Note: the PDK is modified. The flow below ran on ASAP7 with modified .lib files, in which the cells' delays, pin capacitances and power were randomly rescaled. The results are therefore not those of the original ASAP7. The other PDK files (.lef, .gds, wire RC) are unchanged.

[src/rtl/seq_restoring_divider.sv]
// Sequential unsigned restoring divider: one quotient bit per clock, MSB first.
// Recovers an operand from a (possibly approximate) product and reports the residue.
module seq_restoring_divider #(
    parameter int unsigned DIVIDEND_W = 16,
    parameter int unsigned DIVISOR_W  = 8
) (
    input  logic                  clk,
    input  logic                  rst,
    input  logic                  in_valid,
    output logic                  in_ready,
    input  logic [DIVIDEND_W-1:0] in_dividend,
    input  logic [DIVISOR_W-1:0]  in_divisor,
    output logic                  out_valid,
    input  logic                  out_ready,
    output logic [DIVIDEND_W-1:0] out_quotient,
    output logic [DIVISOR_W-1:0]  out_remainder,
    output logic                  out_exact,
    output logic                  out_div_zero
);

    localparam int unsigned CNT_W = (DIVIDEND_W > 1) ? $clog2(DIVIDEND_W) : 1;

    typedef enum logic [1:0] {StIdle, StBusy, StDone} state_e;

    state_e                state_q;
    logic [DIVIDEND_W-1:0] quo_q;
    logic [DIVISOR_W:0]    rem_q;
    logic [DIVISOR_W-1:0]  dvs_q;
    logic [CNT_W-1:0]      cnt_q;
    logic                  dz_q;

    logic [DIVISOR_W:0]    rem_shift;
    logic [DIVISOR_W:0]    rem_sub;
    logic                  rem_ge;

    always_comb begin
        rem_shift = {rem_q[DIVISOR_W-1:0], quo_q[DIVIDEND_W-1]};
        rem_sub   = rem_shift - {1'b0, dvs_q};
        rem_ge    = (rem_shift >= {1'b0, dvs_q});
    end

    always_ff @(posedge clk or posedge rst) begin
        if (rst) begin
            state_q       <= StIdle;
            in_ready      <= 1'b1;
            out_valid     <= 1'b0;
            out_quotient  <= '0;
            out_remainder <= '0;
            out_exact     <= 1'b0;
            out_div_zero  <= 1'b0;
            quo_q         <= '0;
            rem_q         <= '0;
            dvs_q         <= '0;
            cnt_q         <= '0;
            dz_q          <= 1'b0;
        end else begin
            case (state_q)
                StIdle: begin
                    if (in_valid && in_ready) begin
                        in_ready <= 1'b0;
                        dvs_q    <= in_divisor;
                        cnt_q    <= CNT_W'(DIVIDEND_W - 1);
                        // Divide-by-zero skips iteration; the working registers carry the result.
                        if (in_divisor == '0) begin
                            quo_q   <= '1;
                            rem_q   <= {1'b0, in_dividend[DIVISOR_W-1:0]};
                            dz_q    <= 1'b1;
                            state_q <= StDone;
                        end else begin
                            quo_q   <= in_dividend;
                            rem_q   <= '0;
                            dz_q    <= 1'b0;
                            state_q <= StBusy;
                        end
                    end
                end
                StBusy: begin
                    quo_q <= {quo_q[DIVIDEND_W-2:0], rem_ge};
                    rem_q <= rem_ge ? rem_sub : rem_shift;
                    if (cnt_q == '0) begin
                        state_q <= StDone;
                    end else begin
                        cnt_q <= cnt_q - 1'b1;
                    end
                end
                StDone: begin
                    // First DONE cycle publishes the result; outputs then hold until taken.
                    if (!out_valid) begin
                        out_quotient  <= quo_q;
                        out_remainder <= rem_q[DIVISOR_W-1:0];
                        out_exact     <= !dz_q && (rem_q == '0);
                        out_div_zero  <= dz_q;
                        out_valid     <= 1'b1;
                    end else if (out_ready) begin
                        out_valid <= 1'b0;
                        in_ready  <= 1'b1;
                        state_q   <= StIdle;
                    end
                end
                default: begin
                    state_q <= StIdle;
                end
            endcase
        end
    end

endmodule
[config.mk]
export PLATFORM = asap7
export DESIGN_NAME = seq_restoring_divider
export DESIGN_NICKNAME = d
export VERILOG_FILES = /design/src/rtl/seq_restoring_divider.sv
export SDC_FILE = /design/constraint.sdc
export NUM_CORES = 1
export LEC_CHECK = 0
export ABC_AREA = 1
export BUFFER_PORTS_ARGS = -buffer_cell BUFx4_ASAP7_75t_R
export CAP_MARGIN = 20
export CORE_MARGIN = 1
export CORE_UTILIZATION = 38
export CORNER = TC
export DETAILED_ROUTE_END_ITERATION = 12
export GPL_TIMING_DRIVEN = 0
export PLACE_DENSITY = 0.55
export SETUP_SLACK_MARGIN = 30.0
export SLEW_MARGIN = 5
export SYNTH_ARGS = -nofsm -noshare
export SYNTH_HDL_FRONTEND = slang
export SYNTH_SLANG_ARGS = --single-unit
export TC_NLDM_LIB_FILES = /design/modified/asap7sc7p5t_AO_RVT_TT_nldm_211120.lib /design/modified/asap7sc7p5t_INVBUF_RVT_TT_nldm_220122.lib /design/modified/asap7sc7p5t_OA_RVT_TT_nldm_211120.lib /design/modified/asap7sc7p5t_SIMPLE_RVT_TT_nldm_211120.lib /design/modified/asap7sc7p5t_SEQ_RVT_TT_nldm_220123.lib
[constraint.sdc]
# times in ps, capacitances in fF
create_clock -name clk -period 880 [get_ports clk]
set_clock_uncertainty 20 [all_clocks]
set_input_delay 220 -clock clk [delete_from_list [all_inputs] [get_ports clk]]
set_output_delay 220 -clock clk [all_outputs]
set_load 2 [all_outputs]
[asap7_excerpts/config.mk]
# Some lines of asap7/config.mk
# A value set with ?= is a default, which the design's own settings replace.
export DONT_USE_CELLS          = *x1p*_ASAP7* *xp*_ASAP7*
export DONT_USE_CELLS          += SDF* ICG*
export IO_PLACER_H             ?= M4
export IO_PLACER_V             ?= M5
export MIN_ROUTING_LAYER       ?= M2
export MIN_CLK_ROUTING_LAYER   ?= M4
export MAX_ROUTING_LAYER       ?= M7
[asap7_excerpts/tech.lef]
# Some lines of asap7/lef/asap7_tech_1x_201209.lef
LAYER M1
  TYPE ROUTING ;
  DIRECTION VERTICAL ;
  PITCH 0.036 ;
  WIDTH 0.018 ;
END M1
LAYER M2
  TYPE ROUTING ;
  DIRECTION HORIZONTAL ;
  WIDTH 0.018 ;
  PITCH 0.045 0.036 ;
END M2
LAYER M3
  TYPE ROUTING ;
  DIRECTION VERTICAL ;
  PITCH 0.036 ;
  WIDTH 0.018 ;
END M3
LAYER M4
  TYPE ROUTING ;
  DIRECTION HORIZONTAL ;
  PITCH 0.048 ;
  WIDTH 0.024 ;
END M4
LAYER M5
  TYPE ROUTING ;
  DIRECTION VERTICAL ;
  PITCH 0.048 ;
  WIDTH 0.024 ;
END M5
LAYER M6
  TYPE ROUTING ;
  DIRECTION HORIZONTAL ;
  PITCH 0.064 ;
  WIDTH 0.032 ;
END M6
LAYER M7
  TYPE ROUTING ;
  DIRECTION VERTICAL ;
  PITCH 0.064 ;
  WIDTH 0.032 ;
  TYPE ROUTING ;
  DIRECTION VERTICAL ;
END M7
# Some lines of asap7/lef/asap7sc7p5t_28_R_1x_220121a.lef
SITE asap7sc7p5t
  CLASS CORE ;
  SIZE 0.054 BY 0.270 ;
END asap7sc7p5t
[asap7_excerpts/setRC.tcl]
# Some lines of asap7/setRC.tcl
# Resistance in kohm and capacitance in fF, per um of wire. Final timing uses extracted values instead.
set_layer_rc -layer M2 -resistance 4.62311E-02 -capacitance 1.84542E-01
set_layer_rc -layer M3 -resistance 3.63251E-02 -capacitance 1.53955E-01
set_layer_rc -layer M4 -resistance 2.03083E-02 -capacitance 1.89434E-01
set_layer_rc -layer M5 -resistance 1.93005E-02 -capacitance 1.71593E-01
set_layer_rc -layer M6 -resistance 1.18619E-02 -capacitance 1.76146E-01
set_layer_rc -layer M7 -resistance 1.25311E-02 -capacitance 1.47030E-01
set_wire_rc -signal -resistance 3.23151E-02 -capacitance 1.73323E-01
set_wire_rc -clock -resistance 5.13971E-02 -capacitance 1.44549E-01
[asap7_excerpts/modified/cells.lib]
/* modified .lib: these are not the original PDK's values */
/* Excerpt of the modified library that the flow read. It holds, for a selection of cell families,
   the type with the most total area after synthesis of run 1. It also covers part of the worst
   setup path after layout of run 1. Delay tables are given for some arcs of that path, cut to the
   rows and columns near its slews and loads. Further tables are examples, with their first few
   index points only. Units and nominal conditions, the same in each file, are given once. Other
   cells, attributes and tables are omitted. */
/* /design/modified/asap7sc7p5t_AO_RVT_TT_nldm_211120.lib (modified) */
library (asap7sc7p5t_AO_RVT_TT_nldm_211120) {
  delay_model : table_lookup;
  capacitive_load_unit (1,ff);
  leakage_power_unit : "1pW";
  time_unit : "1ps";
  voltage_unit : "1V";
  nom_voltage : 0.7;
  lu_table_template (delay_template_7x7_x1) {
    variable_1 : input_net_transition;
    variable_2 : total_output_net_capacitance;
  }
  power_lut_template (power_template_7x7_x1) {
    variable_1 : input_transition_time;
    variable_2 : total_output_net_capacitance;
  }
  cell (AO21x1_ASAP7_75t_R) {
    area : 0.08748;
    leakage_power () {
      value : 133.466;
    }
    pin (Y) {
      direction : output;
      function : "(A1 * A2) + (B)";
      timing () {
        related_pin : "A1";
        timing_sense : positive_unate;
        timing_type : combinational;
        cell_rise (delay_template_7x7_x1) {
          index_1 ("5, 10");
          index_2 ("0.72, 1.44");
          values ( \
            "11.4434, 13.6894", \
            "12.2038, 14.4487" \
          );
        }
      }
      internal_power () {
        related_pin : "B";
        when : "(!A1 * !A2)";
        rise_power (power_template_7x7_x1) {
          index_1 ("5, 10, 20");
          index_2 ("0.72, 1.44");
          values ( \
            "0.0950077, 0.0988184", \
            "0.0910973, 0.0946928", \
            "0.0872658, 0.0902961" \
          );
        }
      }
    }
    pin (A1) {
      direction : input;
      capacitance : 0.483742;
    }
    pin (A2) {
      direction : input;
      capacitance : 0.495917;
    }
    pin (B) {
      direction : input;
      capacitance : 0.496541;
    }
  }
}
/* /design/modified/asap7sc7p5t_INVBUF_RVT_TT_nldm_220122.lib (modified) */
library (asap7sc7p5t_INVBUF_RVT_TT_nldm_211120) {
  lu_table_template (delay_template_7x7_x1) {
    variable_1 : input_net_transition;
    variable_2 : total_output_net_capacitance;
  }
  power_lut_template (power_template_7x7_x1) {
    variable_1 : input_transition_time;
    variable_2 : total_output_net_capacitance;
  }
  cell (BUFx2_ASAP7_75t_R) {
    area : 0.0729;
    leakage_power () {
      value : 170.532;
    }
    pin (Y) {
      direction : output;
      function : "A";
    }
    pin (A) {
      direction : input;
      capacitance : 0.678534;
    }
  }
  cell (BUFx4_ASAP7_75t_R) {
    area : 0.10206;
    pin (Y) {
      direction : output;
      function : "A";
      timing () {
        related_pin : "A";
        timing_sense : positive_unate;
        timing_type : combinational;
        cell_rise (delay_template_7x7_x1) {
          index_1 ("20, 40");
          index_2 ("2.88, 5.76");
          values ( \
            "16.8067, 19.0155", \
            "20.6541, 22.8633" \
          );
        }
      }
    }
    pin (A) {
      direction : input;
      capacitance : 0.684214;
    }
  }
  cell (INVx1_ASAP7_75t_R) {
    area : 0.04374;
    leakage_power () {
      value : 39.3923;
    }
    pin (Y) {
      direction : output;
      function : "!A";
      timing () {
        related_pin : "A";
        timing_sense : negative_unate;
        timing_type : combinational;
        cell_rise (delay_template_7x7_x1) {
          index_1 ("20, 40, 80");
          index_2 ("1.44, 2.88");
          values ( \
            "12.2149, 16.9317", \
            "16.5589, 22.5889", \
            "22.4986, 30.9926" \
          );
        }
      }
      internal_power () {
        related_pin : "A";
        rise_power (power_template_7x7_x1) {
          index_1 ("5, 10, 20");
          index_2 ("0.72, 1.44, 2.88");
          values ( \
            "0.102124, 0.104796, 0.106601", \
            "0.0976391, 0.10016, 0.100932", \
            "0.0960666, 0.0976601, 0.100828" \
          );
        }
      }
    }
    pin (A) {
      direction : input;
      capacitance : 0.756312;
    }
  }
}
/* /design/modified/asap7sc7p5t_OA_RVT_TT_nldm_211120.lib (modified) */
library (asap7sc7p5t_OA_RVT_TT_nldm_211120) {
  lu_table_template (delay_template_7x7_x1) {
    variable_1 : input_net_transition;
    variable_2 : total_output_net_capacitance;
  }
  cell (OAI21x1_ASAP7_75t_R) {
    area : 0.11664;
    leakage_power () {
      value : 186.313;
    }
    pin (Y) {
      direction : output;
      function : "(!A1 * !A2) + (!B)";
      timing () {
        related_pin : "A1";
        timing_sense : negative_unate;
        timing_type : combinational;
        cell_rise (delay_template_7x7_x1) {
          index_1 ("5, 10");
          index_2 ("0.72, 1.44");
          values ( \
            "6.30228, 8.04065", \
            "7.22765, 8.98347" \
          );
        }
      }
    }
    pin (A1) {
      direction : input;
      capacitance : 1.00116;
    }
    pin (A2) {
      direction : input;
      capacitance : 0.857247;
    }
    pin (B) {
      direction : input;
      capacitance : 1.12562;
    }
  }
}
/* /design/modified/asap7sc7p5t_SIMPLE_RVT_TT_nldm_211120.lib (modified) */
library (asap7sc7p5t_SIMPLE_RVT_TT_nldm_211120) {
  lu_table_template (delay_template_7x7_x1) {
    variable_1 : input_net_transition;
    variable_2 : total_output_net_capacitance;
  }
  cell (AND3x1_ASAP7_75t_R) {
    area : 0.08748;
    leakage_power () {
      value : 76.5776;
    }
    pin (Y) {
      direction : output;
      function : "(A * B * C)";
      timing () {
        related_pin : "A";
        timing_sense : positive_unate;
        timing_type : combinational;
        cell_rise (delay_template_7x7_x1) {
          index_1 ("5, 10, 20");
          index_2 ("0.72, 1.44, 2.88");
          values ( \
            "21.0271, 24.6582, 30.868", \
            "22.271, 25.9476, 32.0861", \
            "25.0225, 28.5933, 34.7923" \
          );
        }
      }
    }
    pin (A) {
      direction : input;
      capacitance : 0.542575;
    }
    pin (B) {
      direction : input;
      capacitance : 0.508774;
    }
    pin (C) {
      direction : input;
      capacitance : 0.508107;
    }
  }
  cell (FAx1_ASAP7_75t_R) {
    area : 0.20412;
    leakage_power () {
      value : 131.557;
    }
    pin (CON) {
      direction : output;
      function : "(!A * !B) + (!A * !CI) + (!B * !CI)";
      timing () {
        related_pin : "A";
        timing_sense : negative_unate;
        timing_type : combinational;
        cell_rise (delay_template_7x7_x1) {
          index_1 ("5, 10");
          index_2 ("0.72, 1.44");
          values ( \
            "18.2635, 23.6211", \
            "19.7848, 25.1935" \
          );
        }
      }
    }
    pin (SN) {
      direction : output;
      function : "(A * B * !CI) + (A * !B * CI) + (!A * B * CI) + (!A * !B * !CI)";
    }
    pin (A) {
      direction : input;
      capacitance : 2.00966;
    }
    pin (B) {
      direction : input;
      capacitance : 2.19638;
    }
    pin (CI) {
      direction : input;
      capacitance : 1.64391;
    }
  }
  cell (NAND2x1_ASAP7_75t_R) {
    area : 0.08748;
    leakage_power () {
      value : 98.5343;
    }
    pin (Y) {
      direction : output;
      function : "(!A) + (!B)";
      timing () {
        related_pin : "A";
        timing_sense : negative_unate;
        timing_type : combinational;
        cell_rise (delay_template_7x7_x1) {
          index_1 ("5, 10");
          index_2 ("0.72, 1.44, 2.88");
          values ( \
            "9.13185, 11.7403, 16.8281", \
            "10.6414, 13.3355, 18.4063" \
          );
        }
      }
    }
    pin (A) {
      direction : input;
      capacitance : 1.20802;
    }
    pin (B) {
      direction : input;
      capacitance : 1.2082;
    }
  }
  cell (NOR2x1_ASAP7_75t_R) {
    area : 0.08748;
    leakage_power () {
      value : 67.2915;
    }
    pin (Y) {
      direction : output;
      function : "(!A * !B)";
      timing () {
        related_pin : "A";
        timing_sense : negative_unate;
        timing_type : combinational;
        cell_rise (delay_template_7x7_x1) {
          index_1 ("5, 10");
          index_2 ("0.72, 1.44");
          values ( \
            "9.59102, 12.4904", \
            "11.1448, 14.0671" \
          );
        }
      }
    }
    pin (A) {
      direction : input;
      capacitance : 1.24169;
    }
    pin (B) {
      direction : input;
      capacitance : 1.2613;
    }
  }
  cell (OR4x1_ASAP7_75t_R) {
    area : 0.10206;
    leakage_power () {
      value : 59.514;
    }
    pin (Y) {
      direction : output;
      function : "(A) + (B) + (C) + (D)";
      timing () {
        related_pin : "A";
        timing_sense : positive_unate;
        timing_type : combinational;
        cell_rise (delay_template_7x7_x1) {
          index_1 ("5, 10");
          index_2 ("0.72, 1.44, 2.88");
          values ( \
            "11.742, 14.4091, 19.4751", \
            "13.2165, 15.8711, 20.9418" \
          );
        }
      }
    }
    pin (A) {
      direction : input;
      capacitance : 0.542519;
    }
    pin (B) {
      direction : input;
      capacitance : 0.502188;
    }
    pin (C) {
      direction : input;
      capacitance : 0.498477;
    }
    pin (D) {
      direction : input;
      capacitance : 0.516181;
    }
  }
  cell (TIEHIx1_ASAP7_75t_R) {
    area : 0.04374;
    leakage_power () {
      value : 0.982053;
    }
    pin (H) {
      direction : output;
      function : "1";
    }
  }
  cell (XNOR2x2_ASAP7_75t_R) {
    area : 0.16038;
    leakage_power () {
      value : 208.153;
    }
    pin (Y) {
      direction : output;
      function : "(A * B) + (!A * !B)";
      timing () {
        related_pin : "A";
        timing_sense : positive_unate;
        timing_type : combinational;
        when : "B";
        cell_rise (delay_template_7x7_x1) {
          index_1 ("5, 10");
          index_2 ("1.44, 2.88, 5.76");
          values ( \
            "13.8533, 16.1913, 20.2063", \
            "14.5838, 16.9214, 20.9372" \
          );
        }
      }
    }
    pin (A) {
      direction : input;
      capacitance : 0.972655;
    }
    pin (B) {
      direction : input;
      capacitance : 0.940348;
    }
  }
}
/* /design/modified/asap7sc7p5t_SEQ_RVT_TT_nldm_220123.lib (modified) */
library (asap7sc7p5t_SEQ_RVT_TT_nldm_220123) {
  lu_table_template (delay_template_7x7) {
    variable_1 : input_net_transition;
    variable_2 : total_output_net_capacitance;
  }
  power_lut_template (passive_power_template_7x1) {
    variable_1 : input_transition_time;
  }
  cell (DFFASRHQNx1_ASAP7_75t_R) {
    area : 0.37908;
    leakage_power () {
      value : 225.073;
    }
    pin (QN) {
      direction : output;
      function : "IQN";
      timing () {
        related_pin : "CLK";
        timing_sense : non_unate;
        timing_type : rising_edge;
        cell_fall (delay_template_7x7) {
          index_1 ("10, 20");
          index_2 ("1.44, 2.88, 5.76");
          values ( \
            "49.0835, 56.5352, 67.5471", \
            "51.8379, 59.2911, 70.3049" \
          );
        }
      }
    }
    pin (CLK) {
      direction : input;
      capacitance : 0.546221;
      internal_power () {
        when : "(!D * !RESETN * !SETN * !QN)";
        rise_power (passive_power_template_7x1) {
          index_1 ("5, 10");
          values ( \
            "0.299056, 0.295801" \
          );
        }
      }
    }
    pin (D) {
      direction : input;
      capacitance : 0.662781;
    }
    pin (RESETN) {
      direction : input;
      capacitance : 0.872952;
    }
    pin (SETN) {
      direction : input;
      capacitance : 1.27375;
    }
    ff (IQN,IQNN) {
      clear : "!SETN";
      clocked_on : "CLK";
      next_state : "!D";
      preset : "!RESETN";
    }
  }
}
Results with the modified .lib:
## The excerpt's cells in the synthesized netlist of run 1

Cells by type:

| cell | count | area of all instances (um^2) |
|---|---|---|
| DFFASRHQNx1 | 68 | 25.777 |
| AO21x1 | 55 | 4.811 |
| INVx1 | 86 | 3.762 |
| NOR2x1 | 40 | 3.499 |
| OAI21x1 | 17 | 1.983 |
| AND3x1 | 22 | 1.925 |
| BUFx2 | 17 | 1.239 |
| NAND2x1 | 11 | 0.962 |
| XNOR2x2 | 6 | 0.962 |
| FAx1 | 1 | 0.204 |
| OR4x1 | 2 | 0.204 |
| TIEHIx1 | 1 | 0.044 |
| types not in the excerpt (20) | 107 | 12.583 |
| total | 433 | 57.956 |

## Cell delays on the worst setup path of the routed design of run 1

Loads are pin plus wire capacitance. Wire resistance can move a delay away from a plain table lookup.

| launch | value |
|---|---|
| path kind | reg-to-output |
| clock arrival at the launching flip-flop | 36.7 ps |

Arc by arc:

| cell | arc | edges | input wire delay (ps) | input transition (ps) | output load (fF) | cell delay (ps) | arrival at the output (ps) |
|---|---|---|---|---|---|---|---|
| DFFASRHQNx1 | CLK to QN | rise to fall | 0.0 | 13.9 | 2.42 | 55.1 | 91.8 |
| INVx1 | A to Y | fall to rise | 0.1 | 29.1 | 2.38 | 17.6 | 109.5 |
| BUFx4 | A to Y | rise to rise | 0.1 | 22.4 | 2.23 | 16.7 | 126.4 |

| at the end point | value |
|---|---|
| arrival | 126.6 ps |
| data required time | 640.0 ps |
| setup slack | 513.4 ps |

Results with the modified .lib:
==> impl_metrics.csv, run 1 <==
group,metric,value,unit
status,status,"finished, final reports clean",
routing,wl_per_cell,1.86,microns
routing,vias_per_cell,6.24,
floorplanning,io_pins,56,
timing,tns,0,ps
timing,max_freq,2730,MHz
place,dp_hpwl,945,microns
final_layout,antenna_cells,0,
worst_hold_path,hold_path_end,"cnt_q[2]",
synthesis,ys_top_cells_by_area,"DFFASRHQNx1, AO21x1, INVx1",
routing,vias,4136,
timing,tightest_slew,76.7,ps
final_layout,nFillCells,847,
timing,slew_violations,0,
routing,drc_errors,0,
worst_setup_path,max_stage_delay,55,ps
synthesis,synth_top_flop_cell,"DFFASRHQNx1",
worst_setup_path,critPathCaptureType,"output pin",
timing,worst_hold_slack,21.3,ps
timing,period_share,41.7,%
timing,hold_violations,0,
final_layout,final_core_util,47.9,%
worst_setup_path,rr_startpoint,"quo_q[15]",
worst_setup_path,cp-start-kind,"flop",
worst_hold_path,hold_depth,1,
floorplanning,initial_core_util,38.7,%
worst_setup_path,reg2reg_to,"rem_q[0]",
final_layout,stdcell_area,71.7,sq um
final_layout,num-nets-final,597,
routing,first_iter_violations,67,
clock_network,htreeDepth,3,
worst_setup_path,cp_slowest_cell,"DFFASRHQNx1",
synthesis,synth_area_per_cell,0.134,sq um
global_routing,first_global_vias,3953,
synthesis,yosys.area.top_type_share,44.5,%
floorplanning,chipWidth,14.3,microns
timing,slew_headroom,76.0,%
routing,postRouteAntennaNets,0,
synthesis,synth_cell_type_count,32,
clock_network,cts.reportedPaths.clkPinSlew,15,ps
timing,rsz0062_at_grt,"no",
place,place.gp.congestion,0.545,
power_and_ir_drop,peakVddDrop,2.08,mV
clock_network,clock-sinks,68,
synthesis,synth_warnings,1,
clock_network,cts_tree,"built",
clock_network,cts-root-buf,"BUFx4",
synthesis,ys_ff_latch,68,
routing,finalWirelength,1.23,mm
synthesis,synth_top_cell_by_area,"DFFASRHQNx1",
final_layout,final_common_cell,"INVx1",
clock_network,clk_latency,37,ps
final_layout,area_growth,23.7,%
clock_network,cts_made_buffers,9,
worst_setup_path,reg2reg_depth,10,
clock_network,post_cts_resized,0,
worst_hold_path,hold_path.startpoint,"cnt_q[2]",
worst_setup_path,path_delay_family,"flip-flops",
routing,wirelength_m2,545,microns
worst_setup_path,critPathMaxFanout,4,
timing,fin_crit,367,ps
worst_setup_path,r2r_setup_slack,576,ps
floorplanning,die_area,206,sq um
global_routing,grt_use_total,7.59,%
synthesis,seq_area_frac_synth,44.5,%
floorplanning,fp-row-count,45,
final_layout,drive_above_1_share,25.3,%
worst_hold_path,hold_class,"reg -> reg",
worst_setup_path,crit_buf_inv,2,
clock_network,cts_buffer_depth,2,
final_layout,final_cell_mix,"INVx1, DFFASRHQNx1, TIEHIx1",
floorplanning,die_h,14.3,microns
global_routing,grt_max_degree,29,
worst_setup_path,required,640,ps
routing,wl_m3,567,microns
power_and_ir_drop,power.leakage,47.6,nW
timing,setup-violations-final,0,
worst_setup_path,worstPathArrival,127,ps
flow_run,cap_violations,0,
synthesis,synth_xor_area_share,3.07,%
floorplanning,core,150,sq um
clock_network,ctsHoldBuffers,0,
worst_setup_path,cp_cell_sequence,"INVx1 > BUFx4",
synthesis,syn_area,58.0,sq um
routing,route.m4.wl,81,microns
routing,top_layer,"M5",
synthesis,synth_comb_area_leader,"compound AO/OA/AOI/OAI gates",
worst_setup_path,startpoint,"out_valid",
power_and_ir_drop,power_density,9490,nW/um^2
synthesis,syn_inst,433,
place,placed_area,69.8,sq um
synthesis,synthArstFlopShare,100,%
synthesis,synthSimpleGateAreaFrac,15.9,%
synthesis,synth_compound_area_share,25.9,%
global_routing,grt_pass1_wl,1.97,mm
clock_network,cts_setup_buffers,0,
global_routing,grt-ovfl-total,0,
worst_setup_path,crit_type,"reg -> out",
place,numPortBuffers,55,
synthesis,synth_fa_ha_area_share,0.579,%
routing,dr.pass1.iters,3,
-- sequential cells by signal, indices dropped and copies added, names as in the netlist --
register       cells
out_quotient      16
quo_q             16
out_exact          1
state_q            2
dz_q               1
out_remainder      8
rem_q              9
in_ready           1
dvs_q              8
cnt_q              4
out_valid          1
out_div_zero       1
-- per-layer routing --
layer | track usage [%] | up-vias
M7 | 0 | -
M6 | 0 | 0
M5 | 2.46 | 0
M4 | 2.00 | 40
M3 | 14.2 | 192
M2 | 18.6 | 2316
M1 | - | 1588
-- how the worst max path moves through the flow --
stage,endpoint,slack (ps),cells after the start
after global routing,out_valid,507,2
final,out_valid,513,2
after global placement,in_ready,323,2
after CTS,out_valid,512,2
after floorplan,in_ready,405,1
after detailed placement,rem_q[5],494,8
-- where the power goes --
group	switching, W	internal (W)
Combinational	0.000200	0.000185
Sequential	0.0000445	0.000172
Clock	0.0000377	0.0000412
-- worst register-to-register path, stage delays in order, from the launching register on --
cell and delay (ps):
DFFASRHQNx1 67, INVx1 26, NOR2x1 20, FAx1 36
NAND2x1 14, AOI21x1 15, AOI211x1 42, BUFx6f 25
AOI21x1 10, OAI21x1 7, AOI21x1 8
-- Yosys cell counts, types with 4 or more instances --
master / n
AO22x1: 7
AOI21x1: 28
INVx1: 86
OAI22x1: 12
AND2x2: 20
AND3x1: 22
AO21x1: 55
NAND2x1: 11
BUFx2: 17
DFFASRHQNx1: 68
XOR2x2: 4
OAI21x1: 17
NOR2x1: 40
OA21x2: 11
XNOR2x2: 6
-- metrics by stage --
| stage | std cells | total power (W) | worst slack (ps) |
|---|---|---|---|
| floorplan | 500 | 0.000530 | 405 |
| global placement | 645 | 0.000602 | 323 |
| detailed placement | 647 | 0.000606 | 494 |
| CTS | 663 | 0.000685 | 512 |
| global route | 663 | 0.000709 | 507 |
| finish | 663 | 0.000681 | 513 |
-- layout make-up --
class	instances	area (sq um)	share of cell area, %
sequential	68	25.8	35.9
buffer	22	1.85	2.58
clock inverter	2	0.146	0.203
multi-input combinational	253	26.3	36.7
tap	90	2.62	3.66
inverter	89	3.95	5.51
clock buffer	14	1.78	2.48
timing repair buffer	57	6.25	8.72
tie	68	2.97	4.15
-- logic make-up after synthesis --
kind of cell | after synthesis
AOI/OAI and AO/OA | 138
buffers and inverters | 111
and+or+nand+nor | 102
DFF | 68
xor gates and xnor gates | 11
adders and majority gates | 2
other | 1
Power figures use the tool's default switching activity.
==> run 2: changes to the inputs <==
Clock period 880 ps to 370 ps, I/O delays scaled along.
Results with the modified .lib:
==> impl_metrics.csv, run 2 (synthesis gave the netlist of run 1 again) <==
group,metric,value,unit
floorplanning,io_pins,56,
worst_setup_path,cp_slowest_cell,"DFFASRHQNx1",
final_layout,final_cell_mix,"INVx1, DFFASRHQNx1, TIEHIx1",
final_layout,antenna_cells,0,
clock_network,cts_buffer_depth,2,
worst_setup_path,cp-start-kind,"flop",
routing,postRouteAntennaNets,0,
timing,tightest_slew,111,ps
clock_network,post_cts_resized,0,
power_and_ir_drop,fin_total_pwr,0.00160,W
power_and_ir_drop,p_sw_share,41.8,%
power_and_ir_drop,intPower,0.000934,W
power_and_ir_drop,power_switching,0.000670,W
flow_run,cap_violations,0,
timing,hold_violations,0,
power_and_ir_drop,power_density,22400,nW/um^2
place,place.gp.congestion,0.545,
worst_setup_path,critPathMaxFanout,10,
clock_network,cts-root-buf,"BUFx4",
place,numPortBuffers,55,
final_layout,drive_above_1_share,25.3,%
clock_network,cts_made_buffers,9,
routing,vias_per_cell,6.21,
global_routing,first_global_vias,3869,
final_layout,num-nets-final,597,
final_layout,regArea,25.8,sq um
power_and_ir_drop,clkPwrFrac,10.9,%
final_layout,nFillCells,848,
timing,slew_violations,0,
global_routing,grt_use_total,7.62,%
place,dp_hpwl,956,microns
floorplanning,fp-row-count,45,
global_routing,grt-ovfl-total,0,
clock_network,clk_latency,37,ps
floorplanning,core,150,sq um
status,status,"finished, final reports clean",
floorplanning,initial_core_util,38.7,%
routing,dr.pass1.iters,4,
floorplanning,chipWidth,14.3,microns
clock_network,htreeDepth,3,
final_layout,area_growth,23.3,%
clock_network,clock-sinks,68,
worst_setup_path,worstPathArrival,303,ps
global_routing,grt_pass1_wl,1.98,mm
power_and_ir_drop,peakVddDrop,4.07,mV
worst_setup_path,crit_type,"reg -> reg",
clock_network,cts_setup_buffers,0,
worst_setup_path,max_stage_delay,66,ps
routing,wl_per_cell,1.86,microns
timing,slew_headroom,65.3,%
clock_network,ctsHoldBuffers,0,
clock_network,cts.reportedPaths.clkPinSlew,14,ps
timing,tns,0,ps
worst_setup_path,path_delay_family,"compound AO/OA/AOI/OAI gates",
routing,vias,4114,
worst_setup_path,critPathCaptureType,"flop",
worst_setup_path,required,374,ps
floorplanning,die_h,14.3,microns
routing,finalWirelength,1.23,mm
worst_setup_path,crit_top_cell,"AOI21x1",
final_layout,reg_top3,"out_quotient (16), quo_q (16), rem_q (9)",
timing,max_freq,3340,MHz
timing,period_share,81.0,%
routing,first_iter_violations,82,
power_and_ir_drop,combPwrFrac,56.9,%
routing,drc_errors,0,
power_and_ir_drop,sequentialPowerShare,32.2,%
final_layout,final_common_cell,"INVx1",
timing,rsz0062_at_grt,"no",
timing,setup-violations-final,0,
floorplanning,die_area,206,sq um
worst_setup_path,crit_buf_inv,2,
final_layout,multi_input_area,26.3,sq um
timing,fin_crit,300,ps
worst_hold_path,hold_class,"reg -> reg",
power_and_ir_drop,power.leakage,47.0,nW
global_routing,grt_max_degree,29,
worst_setup_path,cp_cell_sequence,"INVx1 > NOR2x1 > FAx1 > NAND2x1 > AOI21x1 > AOI211x1 > BUFx6f > AOI21x1 > OAI21x1 > AOI21x1",
clock_network,cts_tree,"built",
## run 2: power by group through the flow
stage | Clock (W) | Sequential [W] | Combinational (W)
floorplan | 0 | 0.000506 | 0.000755
global placement | 0 | 0.000521 | 0.000909
detailed placement | 0 | 0.000521 | 0.000918
CTS | 0.000178 | 0.000516 | 0.000921
global route | 0.000185 | 0.000523 | 0.000964
finish | 0.000175 | 0.000516 | 0.000913
## run 2: worst paths after layout
path / start / endpoint / slack, ps / cells after the start
setup / recovery: quo_q[15] / rem_q[0] / 70 / 10
min in group asynchronous: rst / out_quotient[8] / 55 / 2
setup reg to reg: quo_q[15] / rem_q[0] / 70 / 10
hold / removal: cnt_q[2] / cnt_q[2] / 23 / 1
hold reg to reg: cnt_q[2] / cnt_q[2] / 23 / 1
max in group asynchronous: rst / dvs_q[5] / 213 / 3
## run 2: layout make-up
cell class	count	share of cell area (%)
well taps	90	3.67
plain buffers	22	2.59
repair buffers	57	8.63
clock buffers	13	2.16
multi-input cells	253	36.9
inverters	89	5.53
tie cells	68	4.16
clock inverters	3	0.306
flip-flops and latches	68	36.1
## run 2: worst register-to-register path: cells and delay by family (launching register included)
kind | cells | stage delay (ps)
flip-flops | 1 | 66
adder cells (fa/ha/maj) | 1 | 35
buffers and inverters | 2 | 50
AO/OA/AOI/OAI | 5 | 81
AND/OR/NAND/NOR | 2 | 34
## run 2: through the flow
stage / util (%) / setup WS [ps] / cells / hold WS (ps) / cell area (sq um)
after floorplan: - / 92.1 / 500 / 20.6 / 60.9
after global placement: 46.2 / 71.8 / 645 / 21.6 / 69.1
after detailed placement: 46.6 / 71.7 / 647 / 23.0 / 69.7
after CTS: 47.8 / 71.4 / 663 / 22.4 / 71.5
after global routing: 47.8 / 55.3 / 663 / 23.0 / 71.5
final: 47.8 / 70.4 / 663 / 22.6 / 71.5
## run 2: routing by layer
metal | wire length (microns) | vias up | global-route usage [%]
M7 | 0 | - | 0
M3 | 574 | 169 | 14.4
M5 | 36 | 0 | 2.48
M4 | 70 | 41 | 1.88
M2 | 549 | 2316 | 18.6
M6 | 0 | 0 | 0
M1 | - | 1588 | -
==> run 3: changes to the inputs <==
Clock period 370 ps to 290 ps, I/O delays scaled along.
Results with the modified .lib:
==> impl_metrics.csv, run 3 (synthesis gave the netlist of run 1 again) <==
group,metric,value,unit
status,status,"finished, final reports clean",
timing,period_share,85.6,%
routing,route.m4.wl,59,microns
routing,wl_m3,567,microns
global_routing,grt_use_total,7.54,%
worst_hold_path,hold_depth,1,
floorplanning,die_area,206,sq um
worst_setup_path,critPathCaptureType,"flop",
final_layout,num-nets-final,605,
timing,postLayoutSetupSlackWorst,41.6,ps
routing,vias_per_cell,6.08,
global_routing,first_global_vias,3932,
routing,postRouteAntennaNets,0,
power_and_ir_drop,p_sw_share,41.1,%
worst_setup_path,reg2reg_depth,7,
power_and_ir_drop,power.leakage,48.5,nW
worst_hold_path,hold_class,"reg -> reg",
final_layout,reg_top3,"out_quotient (16), quo_q (16), rem_q (9)",
clock_network,cts_buffer_depth,2,
timing,slew_headroom,79.7,%
routing,first_iter_violations,51,
final_layout,antenna_cells,0,
routing,drc_errors,0,
global_routing,grt_pass1_wl,1.97,mm
clock_network,clock-sinks,68,
worst_hold_path,hold_path_end,"cnt_q[2]",
worst_setup_path,worstPathArrival,250,ps
floorplanning,die_h,14.3,microns
power_and_ir_drop,combPwrFrac,57.9,%
place,place.gp.congestion,0.543,
worst_setup_path,rr_startpoint,"state_q[0]",
floorplanning,io_pins,56,
power_and_ir_drop,fin_total_pwr,0.00209,W
timing,setup-violations-final,0,
floorplanning,fp-row-count,45,
timing,slew_violations,0,
worst_setup_path,r2r_setup_slack,42,ps
routing,wirelength_m2,543,microns
final_layout,area_growth,24.7,%
power_and_ir_drop,sequentialPowerShare,31.1,%
floorplanning,chipWidth,14.3,microns
place,dpl_worst_slack,-13.5,ps
worst_setup_path,reg2reg_to,"quo_q[8]",
timing,tightest_slew,65.1,ps
clock_network,cts_tree,"built",
clock_network,cts_made_buffers,9,
power_and_ir_drop,intPower,0.00123,W
routing,wl_per_cell,1.81,microns
clock_network,htreeDepth,3,
routing,finalWirelength,1.21,mm
final_layout,final_common_cell,"INVx1",
clock_network,cts.reportedPaths.clkPinSlew,14,ps
worst_hold_path,hold_path.startpoint,"cnt_q[2]",
floorplanning,initial_core_util,38.7,%
worst_setup_path,crit_type,"reg -> reg",
timing,max_freq,4030,MHz
power_and_ir_drop,power_switching,0.000859,W
final_layout,regArea,25.8,sq um
timing,rsz0062_at_grt,"no",
place,dp_hpwl,928,microns
final_layout,multi_input_area,26.3,sq um
final_layout,nFillCells,869,
timing,fin_crit,248,ps
worst_setup_path,cp-start-kind,"flop",
floorplanning,core,150,sq um
power_and_ir_drop,clkPwrFrac,11.0,%
clock_network,clk_latency,38,ps
power_and_ir_drop,power_density,28900,nW/um^2
power_and_ir_drop,peakVddDrop,5.22,mV
routing,top_layer,"M5",
global_routing,grt_max_degree,32,
worst_setup_path,critPathMaxFanout,10,
clock_network,cts-root-buf,"BUFx4",
timing,hold_violations,0,
final_layout,drive_above_1_share,26.4,%
final_layout,final_cell_mix,"INVx1, DFFASRHQNx1, TIEHIx1",
global_routing,grt-ovfl-total,0,
timing,tns,0,ps
place,numPortBuffers,55,
routing,dr.pass1.iters,2,
routing,vias,4076,
flow_run,cap_violations,0,
worst_setup_path,required,292,ps
run 3: what timing repair did:
| item | CTS | global route |
|---|---|---|
| setup buffers | 5 | 3 |
| resized for setup | 1 | 0 |
| pin swaps | 2 | 5 |
| hold buffers | 0 | 0 |
| endpoints found under the setup margin | 9 | 5 |
run 3: area by class of cell:
cell class / count / share of cell area (%)
flip-flops and latches: 68 / 35.7
clock inverters: 2 / 0.242
well taps: 90 / 3.63
inverters: 89 / 5.49
plain buffers: 22 / 2.56
clock buffers: 13 / 2.22
multi-input cells: 253 / 36.5
tie cells: 68 / 4.12
repair buffers: 65 / 9.62
run 3: worst max-delay path by stage:
stage / startpoint / cells past startpoint / end
after floorplan: quo_q[15] / 10 / rem_q[0]
after global placement: quo_q[15] / 10 / rem_q[0]
after detailed placement: quo_q[15] / 10 / rem_q[0]
after CTS: dvs_q[0] / 10 / rem_q[0]
after global routing: quo_q[15] / 12 / rem_q[0]
final: state_q[0] / 7 / quo_q[8]
run 3: worst max-delay path: stages, from the launching register on:
cell         delay, ps
DFFASRHQNx1         60
INVx1               16
NAND2x1             31
BUFx2               27
INVx1               24
BUFx2               25
AO21x1              18
OAI22x1              7
run 3: metal layers:
| layer | GRT usage [%] | up-vias |
|---|---|---|
| M1 | - | 1603 |
| M4 | 1.73 | 43 |
| M2 | 18.2 | 2279 |
| M3 | 14.3 | 151 |
| M7 | 0 | - |
| M6 | 0 | 0 |
| M5 | 2.76 | 0 |
run 3: stage by stage:
stage / utilization, % / area (sq um) / cells / hold slack [ps]
6_report: 48.3 / 72.3 / 670 / 22.3
5_1_grt: 48.3 / 72.3 / 670 / 22.2
4_1_cts: 48.1 / 72.0 / 667 / 21.4
3_5_place_dp: 46.6 / 69.8 / 647 / 21.8
3_3_place_gp: 46.2 / 69.1 / 645 / 21.7
2_1_floorplan: - / 60.9 / 500 / 20.6
run 3: power groups by stage:
stage	Sequential [W]	Combinational, W	Clock [W]
5_1_grt	0.000660	0.00127	0.000245
3_5_place_dp	0.000664	0.00116	0
6_report	0.000650	0.00121	0.000230
2_1_floorplan	0.000645	0.000963	0
3_3_place_gp	0.000663	0.00115	0
4_1_cts	0.000654	0.00120	0.000235
